==> src/rtl/cpu_boot_ctrl_if.sv <==
// Program-load stream between the test harness and cpu_boot_ctrl.
// A word transfers on any cycle where in_valid and in_ready are both high.
interface cpu_boot_ctrl_if;
  logic        in_valid;
  logic [15:0] in_data;
  logic        in_ready;

  modport master (output in_valid, output in_data, input in_ready);
  modport slave  (input in_valid, input in_data, output in_ready);
endinterface

==> src/rtl/cpu_boot_ctrl.sv <==
// Boot sequencer for the 16-bit CPU: streams a program into imem, pulses clear, then runs to HLT or a cycle limit.
// Optional single-step support is compiled in with `define CPU_BOOT_STEP_EN.
module cpu_boot_ctrl #(
  parameter int RST_CYCLES = 2,
  parameter int CNT_W      = 16
) (
  input  logic             CLK,
  input  logic             CLR,
  input  logic             load_start,
  input  logic [8:0]       load_len,
  input  logic             run_start,
  cpu_boot_ctrl_if.slave   in_if,
  input  logic [CNT_W-1:0] cycle_limit,
  input  logic             cpu_hlt,
`ifdef CPU_BOOT_STEP_EN
  input  logic             step_mode,
  input  logic             step_req,
`endif
  output logic             cpu_clr_n,
  output logic             cpu_pc_en,
  output logic             cpu_instr2mem_en,
  output logic             cpu_imem_en,
  output logic [15:0]      cpu_instr_addr,
  output logic [15:0]      cpu_instr_in,
  output logic             busy,
  output logic             done,
  output logic             timeout,
  output logic [CNT_W-1:0] cycles
);

  localparam int RC_W = (RST_CYCLES > 1) ? $clog2(RST_CYCLES) : 1;

  typedef enum logic [2:0] {S_IDLE, S_LOAD, S_CRST, S_RUN, S_DONE} state_t;

  state_t           state, state_nxt;
  logic [8:0]       len;
  logic [7:0]       wr_ptr;
  logic [RC_W-1:0]  rst_cnt;
  logic [CNT_W-1:0] limit_q;

  logic idle_like, start_load, start_run, accept, last_word, adv, hit_limit, crst_last;
  logic step_mode_q, step_pulse;
  logic clr_n_d, pc_en_d, i2m_d, busy_d, done_d;

`ifdef CPU_BOOT_STEP_EN
  logic step_q;
  always_ff @(posedge CLK) begin
    if (CLR) begin
      step_q      <= 1'b0;
      step_mode_q <= 1'b0;
    end else begin
      step_q <= step_req;
      if (state_nxt == S_CRST && state != S_CRST) step_mode_q <= step_mode;
    end
  end
  assign step_pulse = step_req & ~step_q;
`else
  assign step_mode_q = 1'b0;
  assign step_pulse  = 1'b0;
`endif

  assign idle_like  = (state == S_IDLE) || (state == S_DONE);
  assign start_load = idle_like && load_start && (load_len != 9'd0);
  assign start_run  = idle_like && run_start && !start_load;
  assign accept     = (state == S_LOAD) && in_if.in_valid && !CLR;
  assign last_word  = (({1'b0, wr_ptr} + 9'd1) == len);
  // cpu_pc_en marks the cycles the CPU actually advances; only those count
  assign adv        = (state == S_RUN) && cpu_pc_en;
  assign hit_limit  = (limit_q != '0) && (cycles == limit_q - CNT_W'(1));
  assign crst_last  = (rst_cnt == RC_W'(RST_CYCLES - 1));

  // Write path is combinational so a word lands on the edge that accepts it
  assign in_if.in_ready = (state == S_LOAD) && !CLR;
  assign cpu_imem_en    = accept;
  assign cpu_instr_in   = in_if.in_data;
  assign cpu_instr_addr = {8'b0, wr_ptr};

  always_ff @(posedge CLK) begin
    if (CLR) state <= S_IDLE;
    else     state <= state_nxt;
  end

  always_comb begin
    state_nxt = state;
    case (state)
      S_IDLE, S_DONE: begin
        if (start_load)     state_nxt = S_LOAD;
        else if (start_run) state_nxt = S_CRST;
      end
      S_LOAD: if (accept && last_word)            state_nxt = S_CRST;
      S_CRST: if (crst_last)                      state_nxt = S_RUN;
      S_RUN:  if (adv && (cpu_hlt || hit_limit))  state_nxt = S_DONE;
      default:                                    state_nxt = S_IDLE;
    endcase
  end

  // Outputs are decoded from the next state and registered
  always_comb begin
    clr_n_d = (state_nxt == S_RUN) || (state_nxt == S_DONE);
    pc_en_d = (state_nxt == S_RUN) && (!step_mode_q || step_pulse);
    i2m_d   = (state_nxt == S_LOAD);
    busy_d  = !((state_nxt == S_IDLE) || (state_nxt == S_DONE));
    done_d  = (state_nxt == S_DONE);
  end

  always_ff @(posedge CLK) begin
    if (CLR) begin
      cpu_clr_n        <= 1'b0;
      cpu_pc_en        <= 1'b0;
      cpu_instr2mem_en <= 1'b0;
      busy             <= 1'b0;
      done             <= 1'b0;
      timeout          <= 1'b0;
      cycles           <= '0;
      len              <= '0;
      wr_ptr           <= '0;
      rst_cnt          <= '0;
      limit_q          <= '0;
    end else begin
      cpu_clr_n        <= clr_n_d;
      cpu_pc_en        <= pc_en_d;
      cpu_instr2mem_en <= i2m_d;
      busy             <= busy_d;
      done             <= done_d;

      if (start_load) begin
        len    <= (load_len > 9'd256) ? 9'd256 : load_len;
        wr_ptr <= '0;
      end else if (accept) begin
        wr_ptr <= wr_ptr + 8'd1;
      end

      rst_cnt <= (state == S_CRST) ? rst_cnt + RC_W'(1) : '0;
      if (state_nxt == S_CRST && state != S_CRST) limit_q <= cycle_limit;

      if (start_load || start_run) begin
        cycles  <= '0;
        timeout <= 1'b0;
      end else begin
        if (adv && cycles != '1) cycles <= cycles + CNT_W'(1);
        // HLT has priority over the limit in the same cycle
        if (state == S_RUN && state_nxt == S_DONE) timeout <= !cpu_hlt;
      end
    end
  end

endmodule

==> src/flat_wrapper.sv <==
// flat-port wrapper written by rule: the top's interface ports become plain ports
module cpu_boot_ctrl_flat 
#(
  parameter int RST_CYCLES = 2,
  parameter int CNT_W      = 16
)
  (CLK, CLR, load_start, load_len, run_start, cycle_limit, cpu_hlt, cpu_clr_n, cpu_pc_en, cpu_instr2mem_en, cpu_imem_en, cpu_instr_addr, cpu_instr_in, busy, done, timeout, cycles, in_if_in_valid, in_if_in_data, in_if_in_ready);
  cpu_boot_ctrl_if in_if_i ();
  input  logic CLK;
  input  logic CLR;
  input  logic load_start;
  input  logic [8:0] load_len;
  input  logic run_start;
  input  logic [CNT_W-1:0] cycle_limit;
  input  logic cpu_hlt;
  output logic cpu_clr_n;
  output logic cpu_pc_en;
  output logic cpu_instr2mem_en;
  output logic cpu_imem_en;
  output logic [15:0] cpu_instr_addr;
  output logic [15:0] cpu_instr_in;
  output logic busy;
  output logic done;
  output logic timeout;
  output logic [CNT_W-1:0] cycles;
  input wire logic [$bits(in_if_i.in_valid)-1:0] in_if_in_valid;
  input wire logic [$bits(in_if_i.in_data)-1:0] in_if_in_data;
  output wire logic [$bits(in_if_i.in_ready)-1:0] in_if_in_ready;
  assign in_if_i.in_valid = in_if_in_valid;
  assign in_if_i.in_data = in_if_in_data;
  assign in_if_in_ready = in_if_i.in_ready;
  cpu_boot_ctrl #(.RST_CYCLES(RST_CYCLES), .CNT_W(CNT_W)) u_core (.CLK(CLK), .CLR(CLR), .load_start(load_start), .load_len(load_len), .run_start(run_start), .in_if(in_if_i), .cycle_limit(cycle_limit), .cpu_hlt(cpu_hlt), .cpu_clr_n(cpu_clr_n), .cpu_pc_en(cpu_pc_en), .cpu_instr2mem_en(cpu_instr2mem_en), .cpu_imem_en(cpu_imem_en), .cpu_instr_addr(cpu_instr_addr), .cpu_instr_in(cpu_instr_in), .busy(busy), .done(done), .timeout(timeout), .cycles(cycles));
endmodule
==> config.mk <==
export PLATFORM = ihp-sg13g2
export DESIGN_NAME = cpu_boot_ctrl_flat
export DESIGN_NICKNAME = d
export VERILOG_FILES = /design/src/rtl/cpu_boot_ctrl_if.sv /design/src/rtl/cpu_boot_ctrl.sv /design/src/flat_wrapper.sv
export SDC_FILE = /design/constraint.sdc
export NUM_CORES = 1
export LEC_CHECK = 0
export ABC_CLOCK_PERIOD_IN_PS = 2200
export BUFFER_PORTS_ARGS = -buffer_cell sg13g2_buf_2
export CAP_MARGIN = 20
export CORE_ASPECT_RATIO = 0.7
export CORE_MARGIN = 17
export CORE_UTILIZATION = 59
export CTS_BUF_LIST = sg13g2_buf_4
export DETAILED_ROUTE_END_ITERATION = 10
export PLACE_DENSITY = 0.95
export SYNTH_ARGS = -nofsm -noshare
export SYNTH_HDL_FRONTEND = slang
export SYNTH_SLANG_ARGS = --single-unit
==> constraint.sdc <==
create_clock -name CLK -period 2.2 [get_ports CLK]
set_input_delay 0.33 -clock CLK [delete_from_list [all_inputs] [get_ports CLK]]
set_output_delay 0.33 -clock CLK [all_outputs]
set_load 0.01 [all_outputs]
==> results_dict.tcl, run 1 <==
set metrics [dict create \
    status "finished with violations" \
    violations "max-fanout violations" \
    worstMarginPinSlew_ps 434 \
    hpwl_um 9950 \
    first_pass_iters 4 \
    worst_r2r_path_depth 8 \
    cts_buffers 17 \
    grt_pass1_vias 2968 \
    wl_metal3_um 5390 \
    fin_nets 567 \
    slew_viol_final 0 \
    cts_tree "done" \
    drc 0 \
    critical_path_class "register to register" \
    die-area_um2 19200 \
    tns_ps 0 \
    place_ws_ps 305 \
    r2r_end "u_core.limit_q[14]" \
    r2r_slack_ps 350 \
    grt.overflow.total 0 \
    routabilityCongestion 0.496 \
    htreeDepth 4 \
    drive_gt1_frac 0.164 \
    wl_per_cell_um 23.9 \
    area_growth_pct 16.2 \
    cts.path.max_buffers 2 \
    yosysTopAreaCell "dfrbpq_1" \
    synth_top_area_frac 0.445 \
    yosysSeqAreaShare 0.445 \
    drt-metal2-wl_um 6400 \
    num_rows 22 \
    post_cts_resized 0 \
    clk_pin_slew_worst_paths_ps 40 \
    p_per_area_nw_per_um2 317 \
    initial_core_util 0.620 \
    regArea_um2 2840 \
    syn-instance-count 399 \
    viasPerCell 5.88 \
    crit_start "u_core.wr_ptr[1]" \
    drv_fanout 1 \
    ys_warn_count 1 \
    synth_ff_type "dfrbpq_1" \
    maxClockFrequency_ghz 0.541 \
    yosysUniqueCellTypes 33 \
    crit_end "u_core.limit_q[14]" \
    final.min_clock_period_ps 1850 \
    finalSetupViolCount 0 \
    nFillCells 480 \
    wl_metal4_um 659 \
    hp-class "input port to register" \
    num_vias 3080 \
    arrival_ps 2010 \
    end_kind "register" \
    clockRootBuffer "buf_4" \
    hold_viol 0 \
    postRouteAntennaNets 0 \
    nWellTaps 0 \
    portBuffers 62 \
    grt_start_max_net_pins 17 \
    holdBufCountCts 0 \
    p_leak_nw 218 \
    period_share 0.840 \
    io_pins 103 \
    cts_sinks 58 \
    die_w_um 158 \
    worst_ir_drop_vdd_mv 4.14 \
    max_cap_violations 0 \
    rsz0062_at_grt "false" \
    diodes 0 \
    highest_layer "Metal5" \
    crit_path_start_kind "register" \
    critPathRequiredTime_ps 2360 \
    wirelength_um 12500 \
    r2r_start "u_core.wr_ptr[1]" \
    core_area_um2 10300 \
    synthTopCellsByArea "dfrbpq_1, mux2_1, xor2_1" \
    post-cts-setup-buffers 0 \
    multiInputGateArea_um2 3050 \
    die_h_um 121 \
    antenna_found_initial 0 \
    synth_area_um2 6380 \
    ys_ff_latch 58 \
    grt.total_usage 0.0912 \
    clock_latency_ps 280 \
    grt_first_pass_wirelength_um 19500 \
    clock_skew_ps 10.3 \
    initialDrtViolationCount 196 \
    critPathMaxFanout 8 \
    syn_avg_cell_area_um2 16.0 \
    fin_ws_ps 352 \
    max-slew-margin-rel 0.827 \
]
[flip-flops by register name, summed over array words and instances, names as in the netlist, 2 cells and up]
signal / flops
u_core.limit_q: 16
u_core.state: 2
u_core.wr_ptr: 8
u_core.cycles: 16
u_core.len: 9
[critical path, stage by stage (launching register included)]
cell and delay [ps]:
dfrbpq_1 270, and4_1 290, xor2_1 140, a221oi_1 100, nand3b_1 150, o21ai_1 300
buf_2 230, mux2_1 190, and2_1 80
[cell usage after synthesis (all sizes together), types with 3 or more instances]
library cell   n
nand2b         8
and2          24
nand3b         6
or2            7
nand4          6
a22oi         11
a21o           6
and3           7
xor2          22
nand3         18
a221oi        10
a21oi         11
nor2b         13
nor4           8
nand2         23
mux2          18
xnor2         16
and4           3
or4            3
nor3          15
inv           24
dfrbpq        58
o21ai          6
nor2          39
buf           34
[through the flow]
step | std cells | hold slack [ps] | total power, W | instance area (um2) | utilization
after floorplan | 463 | 251 | 0.00176 | 6850 | -
after global placement | 501 | 264 | 0.00180 | 7140 | 0.693
after detailed placement | 501 | 268 | 0.00181 | 7140 | 0.693
after CTS | 524 | 212 | 0.00236 | 7420 | 0.720
after global routing | 524 | 210 | 0.00244 | 7420 | 0.720
final | 524 | 229 | 0.00235 | 7420 | 0.720
[where the power goes]
part           internal [W]  switching [W]
Clock              0.000288       0.000263
Sequential          0.00148      0.0000289
Combinational      0.000131       0.000159
Total               0.00190       0.000450
[cell usage in the layout, fill, tap and decap left out, types with 16 or more instances in the layout]
| cell type | n |
|---|---|
| buf_2 | 64 |
| xor2_1 | 22 |
| nand2_1 | 22 |
| mux2_1 | 18 |
| nor2_1 | 39 |
| nand3_1 | 18 |
| dfrbpq_1 | 58 |
| buf_4 | 17 |
| inv_1 | 30 |
| and2_1 | 24 |
| xnor2_1 | 16 |
| tiehi | 58 |
[cells by family (layout without fill, tap and decap cells)]
family	Yosys count	after routing	synth area share
AND/OR/NAND/NOR	181	181	0.262
flip-flops	58	58	0.445
XOR/XNOR	38	38	0.0864
AO/OA/AOI/OAI	44	44	0.0775
other	2	66	0.00227
multiplexers	18	18	0.0512
buffers and inverters	58	119	0.0753
[metal layers]
layer	vias to the layer above	GRT usage
Metal2	1382	0.227
Metal1	1569	-
Metal3	125	0.144
Metal4	4	0.00436
Metal5	-	0
[worst min-delay path by stage]
stage                           startpoint            endpoint  slack (ps)  depth (start not counted)
after floorplan           u_core.crst_last    u_core.crst_last         250                          1
after global placement    u_core.crst_last    u_core.crst_last         260                          1
after detailed placement  u_core.crst_last    u_core.crst_last         270                          1
after CTS                  cycle_limit[10]  u_core.limit_q[10]         210                          3
after global routing           load_len[2]       u_core.len[2]         210                          3
final                      cycle_limit[10]  u_core.limit_q[10]         230                          3
[cell type report]
cell class	count	share of cell area
tie	66	0.0646
sequential	58	0.383
inverter	24	0.0176
multi-input combinational	281	0.411
timing repair buffer	72	0.0861
clock buffer	17	0.0333
clock inverter	6	0.00440
Power figures use the tool's default switching activity.
==> inputs of run 2 (changes only) <==
--- a/config.mk
+++ b/config.mk
@@ -5,15 +5,15 @@
 export SDC_FILE = /design/constraint.sdc
 export NUM_CORES = 1
 export LEC_CHECK = 0
-export ABC_CLOCK_PERIOD_IN_PS = 2200
+export ABC_CLOCK_PERIOD_IN_PS = 1900
 export BUFFER_PORTS_ARGS = -buffer_cell sg13g2_buf_2
 export CAP_MARGIN = 20
 export CORE_ASPECT_RATIO = 0.7
 export CORE_MARGIN = 17
-export CORE_UTILIZATION = 59
+export CORE_UTILIZATION = 55
 export CTS_BUF_LIST = sg13g2_buf_4
 export DETAILED_ROUTE_END_ITERATION = 10
-export PLACE_DENSITY = 0.95
+export PLACE_DENSITY = 0.94
 export SYNTH_ARGS = -nofsm -noshare
 export SYNTH_HDL_FRONTEND = slang
 export SYNTH_SLANG_ARGS = --single-unit
==> constraint.sdc (replaced) <==
create_clock -name CLK -period 1.9 [get_ports CLK]
set_input_delay 0.285 -clock CLK [delete_from_list [all_inputs] [get_ports CLK]]
set_output_delay 0.285 -clock CLK [all_outputs]
set_load 0.01 [all_outputs]
==> run 2 against run 1 <==
The run still ends with max-fanout violations unresolved. First-iteration DRC count grew 2.0%. Power rose by 16%. Maximum frequency grew 6.2%. Sequential share of layout area shrank 0.11 points. Clock power grew 15%. Critical path type unchanged. Critical endpoint is now u_core.timeout. Highest routed layer unchanged.
==> results_dict.tcl, run 2 (synthesis gave the netlist of run 1 again) <==
set metrics [dict create \
    max_cap_violations 0 \
    tns_ps 0 \
    largestRegisters "u_core.cycles (16), u_core.limit_q (16), u_core.len (9)" \
    viasPerCell 5.95 \
    portBuffers 62 \
    p_per_area_nw_per_um2 366 \
    io_pins 103 \
    period_share 0.916 \
    drc 0 \
    wirelength_um 12300 \
    die_w_um 163 \
    arrival_ps 1870 \
    htreeDepth 4 \
    r2r_end "u_core.timeout" \
    grt_pass1_vias 3010 \
    maxClockFrequency_ghz 0.575 \
    antenna_found_initial 0 \
    diodes 0 \
    nWellTaps 0 \
    grt_start_max_net_pins 17 \
    clk_pin_slew_worst_paths_ps 40 \
    first_pass_iters 4 \
    initialDrtViolationCount 200 \
    status "finished with violations" \
    critPathMaxFanout 6 \
    post-cts-setup-buffers 0 \
    routabilityCongestion 0.492 \
    busiest_layer "Metal2" \
    hold_ws_ps 197 \
    gr-usage-metal2 0.212 \
    worst_r2r_path_depth 7 \
    worstMarginPinSlew_ps 359 \
    core_area_um2 11100 \
    critical_path_class "register to register" \
    regArea_um2 2840 \
    nFillCells 536 \
    rsz0062_at_grt "false" \
    initial_core_util 0.573 \
    crit_path_start_kind "register" \
    crit_end "u_core.timeout" \
    final_cell_mix "buf_2, dfrbpq_1, tiehi, nor2_1, inv_1" \
    finalSetupViolCount 0 \
    cts_tree "done" \
    grt.overflow.total 0 \
    max-slew-margin-rel 0.857 \
    wl_per_cell_um 23.4 \
    clock_latency_ps 280 \
    holdBufCountCts 0 \
    grt.total_usage 0.0842 \
    gr-usage-metal4 0.00494 \
    hold_viol 0 \
    end_kind "register" \
    final_core_util 0.668 \
    die_h_um 124 \
    clockRootBuffer "buf_4" \
    postRouteAntennaNets 0 \
    critPathRequiredTime_ps 2030 \
    p_leak_nw 272 \
    cts_sinks 58 \
    grtUsagemetal3 0.130 \
    num_rows 23 \
    hp-class "input port to register" \
    num_vias 3135 \
    clock_skew_ps 6.80 \
    grt_first_pass_wirelength_um 19300 \
    crit_start "u_core.limit_q[2]" \
    cts_buffers 17 \
    drive_gt1_frac 0.163 \
    slew_viol_final 0 \
    violations "max-fanout violations" \
    final.min_clock_period_ps 1740 \
    fin_nets 570 \
    r2r_start "u_core.limit_q[2]" \
    worst_ir_drop_vdd_mv 2.33 \
    cts.path.max_buffers 2 \
    post_cts_resized 0 \
    die-area_um2 20200 \
    hpwl_um 10000 \
    final_common_cell "buf_2" \
    r2r_slack_ps 160 \
    drv_fanout 1 \
    area_growth_pct 16.5 \
    multiInputGateArea_um2 3050 \
]
run 2: cell types whose count changed in the layout (fill, tap and decap cells not counted):
cell | before | now
buf_1 | 8 | 11
run 2: through the flow:
step                      instance area (um2)  total power [W]  worst slack (ps)  instances
final                                    7440          0.00272               160        527
after global placement                   7160          0.00208               218        504
after detailed placement                 7160          0.00210               117        504
after CTS                                7440          0.00273               118        527
after floorplan                          6850          0.00204               382        463
after global routing                     7440          0.00283              37.1        527
run 2: routing by layer:
metal   vias to the layer above  share of wire  wire length [um]
Metal2                     1408           0.51              6250
Metal3                      144           0.43              5260
Metal1                     1575              -                 -
Metal4                        8          0.060               743
Metal5                        -         0.0040                49
run 2: critical path, cell delays in order (launching register included):
cell and delay, ps:
dfrbpq_1 240, nor4_2 320, and3_2 260, nand4_1 120, nor2b_1 100, nor4_2 190
nand3_1 200, a221oi_1 160
run 2: area by class of cell:
class / instances / share of cell area
Tie cell: 66 / 0.0644
Clock inverter: 6 / 0.00439
Clock buffer: 17 / 0.0332
Sequential cell: 58 / 0.382
Inverter: 24 / 0.0176
Multi-Input combinational cell: 281 / 0.410
Timing Repair Buffer: 75 / 0.0888
run 2: worst min-delay path by stage:
stage | start | endpoint | slack (ps) | depth (start not counted)
after floorplan | u_core.crst_last | u_core.crst_last | 250 | 1
after global placement | u_core.crst_last | u_core.crst_last | 270 | 1
after detailed placement | u_core.crst_last | u_core.crst_last | 270 | 1
after CTS | CLR | u_core.len[8] | 180 | 2
after global routing | cycle_limit[10] | u_core.limit_q[10] | 180 | 3
final | CLR | u_core.limit_q[10] | 200 | 2
run 2: power breakdown:
group	switching, W	internal, W
registers	0.0000346	0.00172
clock network	0.000300	0.000334
logic	0.000179	0.000153
total	0.000514	0.00221
==> inputs of run 3 (changes only) <==
--- a/config.mk
+++ b/config.mk
@@ -5,15 +5,16 @@
 export SDC_FILE = /design/constraint.sdc
 export NUM_CORES = 1
 export LEC_CHECK = 0
-export ABC_CLOCK_PERIOD_IN_PS = 1900
+export ABC_CLOCK_PERIOD_IN_PS = 2200
 export BUFFER_PORTS_ARGS = -buffer_cell sg13g2_buf_2
 export CAP_MARGIN = 20
 export CORE_ASPECT_RATIO = 0.7
 export CORE_MARGIN = 17
-export CORE_UTILIZATION = 55
+export CORE_UTILIZATION = 59
 export CTS_BUF_LIST = sg13g2_buf_4
 export DETAILED_ROUTE_END_ITERATION = 10
-export PLACE_DENSITY = 0.94
+export GPL_TIMING_DRIVEN = 0
+export PLACE_DENSITY = 0.95
 export SYNTH_ARGS = -nofsm -noshare
 export SYNTH_HDL_FRONTEND = slang
 export SYNTH_SLANG_ARGS = --single-unit
==> constraint.sdc (replaced) <==
create_clock -name CLK -period 2.2 [get_ports CLK]
set_input_delay 0.33 -clock CLK [delete_from_list [all_inputs] [get_ports CLK]]
set_output_delay 0.33 -clock CLK [all_outputs]
set_load 0.01 [all_outputs]
==> run 3 against run 2 <==
The run still ends with max-fanout violations unresolved. Worst setup slack got worse by 6.3 ps. Non-clock buffer count rose by 47. Via count rose by 1.1%. Critical path type unchanged. Largest cell class unchanged. Highest routed layer unchanged.
==> results_dict.tcl, run 3 (synthesis gave the netlist of run 1 again) <==
set metrics [dict create \
    status "finished with violations" \
    max_cap_violations 0 \
    critPathMaxFanout 8 \
    crit_path_start_kind "register" \
    tns_ps 0 \
    critPathSlowestCell "or4_1" \
    routabilityCongestion 0.583 \
    grt_pass1_vias 3197 \
    htreeDepth 4 \
    grt_first_pass_wirelength_um 20900 \
    nWellTaps 0 \
    r2r_end "u_core.limit_q[14]" \
    core_area_um2 10300 \
    hpwl_um 11300 \
    critical_path_class "register to register" \
    final_common_cell "buf_2" \
    num_rows 22 \
    slew_viol_final 0 \
    antenna_found_initial 0 \
    p_sw_frac 0.194 \
    clk_pin_slew_worst_paths_ps 40 \
    netSwitchingPower_w 0.000468 \
    max-slew-margin-rel 0.841 \
    cts_sinks 58 \
    drv_fanout 1 \
    first_pass_iters 4 \
    crit_top_cell "buf_8" \
    worst_ir_drop_vdd_mv 4.15 \
    viasPerCell 5.52 \
    critPathRequiredTime_ps 2370 \
    arrival_ps 2210 \
    clockRootBuffer "buf_4" \
    path_cells "buf_8 > buf_1 > nand2b_1 > or4_1 > a221oi_1 > nand3b_1 > o21ai_1 > buf_8 > buf_4 > buf_16 > buf_2 > mux2_1 > and2_1" \
    worst_r2r_path_depth 13 \
    grt_start_max_net_pins 17 \
    finish.instance_area_um2 7920 \
    die_h_um 121 \
    hold_ws_ps 225 \
    r2r_start "u_core.state[0]" \
    fin_nets 617 \
    period_share 0.930 \
    portBuffers 78 \
    diodes 0 \
    rsz0062_at_grt "false" \
    wl_per_cell_um 24.1 \
    final_cell_mix "buf_2, dfrbpq_1, tiehi, nor2_1, buf_1" \
    place_area_um2 7620 \
    initial_core_util 0.620 \
    grt.total_usage 0.0994 \
    die_w_um 158 \
    power_frac_seq 0.628 \
    hold_depth 3 \
    initialDrtViolationCount 198 \
    area_growth_pct 24.0 \
    holdBufCountCts 0 \
    drive_gt1_frac 0.186 \
    maxClockFrequency_ghz 0.489 \
    cts_buffers 17 \
    cts.path.max_buffers 2 \
    die-area_um2 19200 \
    end_kind "register" \
    hold_viol 0 \
    hold-path-endpoint "u_core.limit_q[10]" \
    r2r_slack_ps 150 \
    wirelength_um 13800 \
    clock_skew_ps 6.45 \
    comb_power_share 0.143 \
    hp-class "input port to register" \
    grt.overflow.total 0 \
    final.min_clock_period_ps 2050 \
    hold_path_startpoint "cycle_limit[10]" \
    io_pins 103 \
    cpPeakStageDelay_ps 220 \
    cts_tree "done" \
    largestRegisters "u_core.cycles (16), u_core.limit_q (16), u_core.len (9)" \
    num_vias 3171 \
    postRouteAntennaNets 0 \
    violations "max-fanout violations" \
    drc 0 \
    worstMarginPinSlew_ps 399 \
    clock_latency_ps 280 \
    p_leak_nw 196 \
    p_per_area_nw_per_um2 304 \
    pwr-share-clk 0.230 \
    p_int_w 0.00194 \
    finalSetupViolCount 0 \
]
==> run 3: cell type report <==
class / instances / area (um2)
Buffer: 34 / 350
Clock buffer: 17 / 247
Clock inverter: 6 / 32.7
Fill cell: 446 / 2380
Inverter: 24 / 131
Multi-Input combinational cell: 281 / 3050
Sequential cell: 58 / 2840
Tie cell: 66 / 479
Timing Repair Buffer: 88 / 789
==> run 3: power by group through the flow <==
stage               sequential (W)  combinational, W  clock [W]
global route               0.00151          0.000378   0.000615
global placement           0.00153          0.000311          0
detailed placement         0.00153          0.000335          0
finish                     0.00151          0.000343   0.000553
floorplan                  0.00152          0.000236          0
CTS                        0.00151          0.000336   0.000566
==> run 3: through the flow <==
stage / total power [W] / setup WS [ps] / cells / utilization
after global routing: 0.00251 / 30.8 / 574 / 0.769
after global placement: 0.00184 / 397 / 541 / 0.734
final: 0.00241 / 153 / 574 / 0.769
after floorplan: 0.00176 / 682 / 463 / -
after CTS: 0.00241 / 32.7 / 572 / 0.767
after detailed placement: 0.00186 / -195 / 549 / 0.739
==> run 3: critical path: cells and delay by family, from the launching register on <==
kind | cells | cell delay [ps]
AOI/OAI and AO/OA | 2 | 280
and+or+nand+nor | 4 | 550
buffers and inverters | 6 | 720
DFF | 1 | 190
muxes | 1 | 190
==> run 3: what timing repair did <==
item / 4_1_cts / 5_1_grt
setup endpoints to repair: 7 / 9
gates resized for setup: 2 / 1
pin swaps: 0 / 2
hold endpoints to repair: 0 / 0
setup buffers: 0 / 2
gates cloned: 0 / 0
==> run 3: worst max-delay path by stage <==
| stage | from | endpoint | cells after the start |
|---|---|---|---|
| after floorplan | u_core.wr_ptr[0] | u_core.limit_q[0] | 11 |
| after global placement | load_len[0] | u_core.cycles[11] | 9 |
| after detailed placement | u_core.state[0] | u_core.limit_q[12] | 13 |
| after CTS | u_core.state[0] | u_core.limit_q[12] | 13 |
| after global routing | u_core.state[0] | u_core.limit_q[13] | 13 |
| final | u_core.state[0] | u_core.limit_q[14] | 13 |
==> run 3: routing by layer <==
metal,track usage,vias to the layer above,wire length (um),part of all wire
Metal2,0.244,1398,7060,0.51
Metal1,-,1663,-,-
Metal3,0.158,104,6040,0.44
Metal5,0,-,44,0.0032
Metal4,0.00678,6,701,0.051
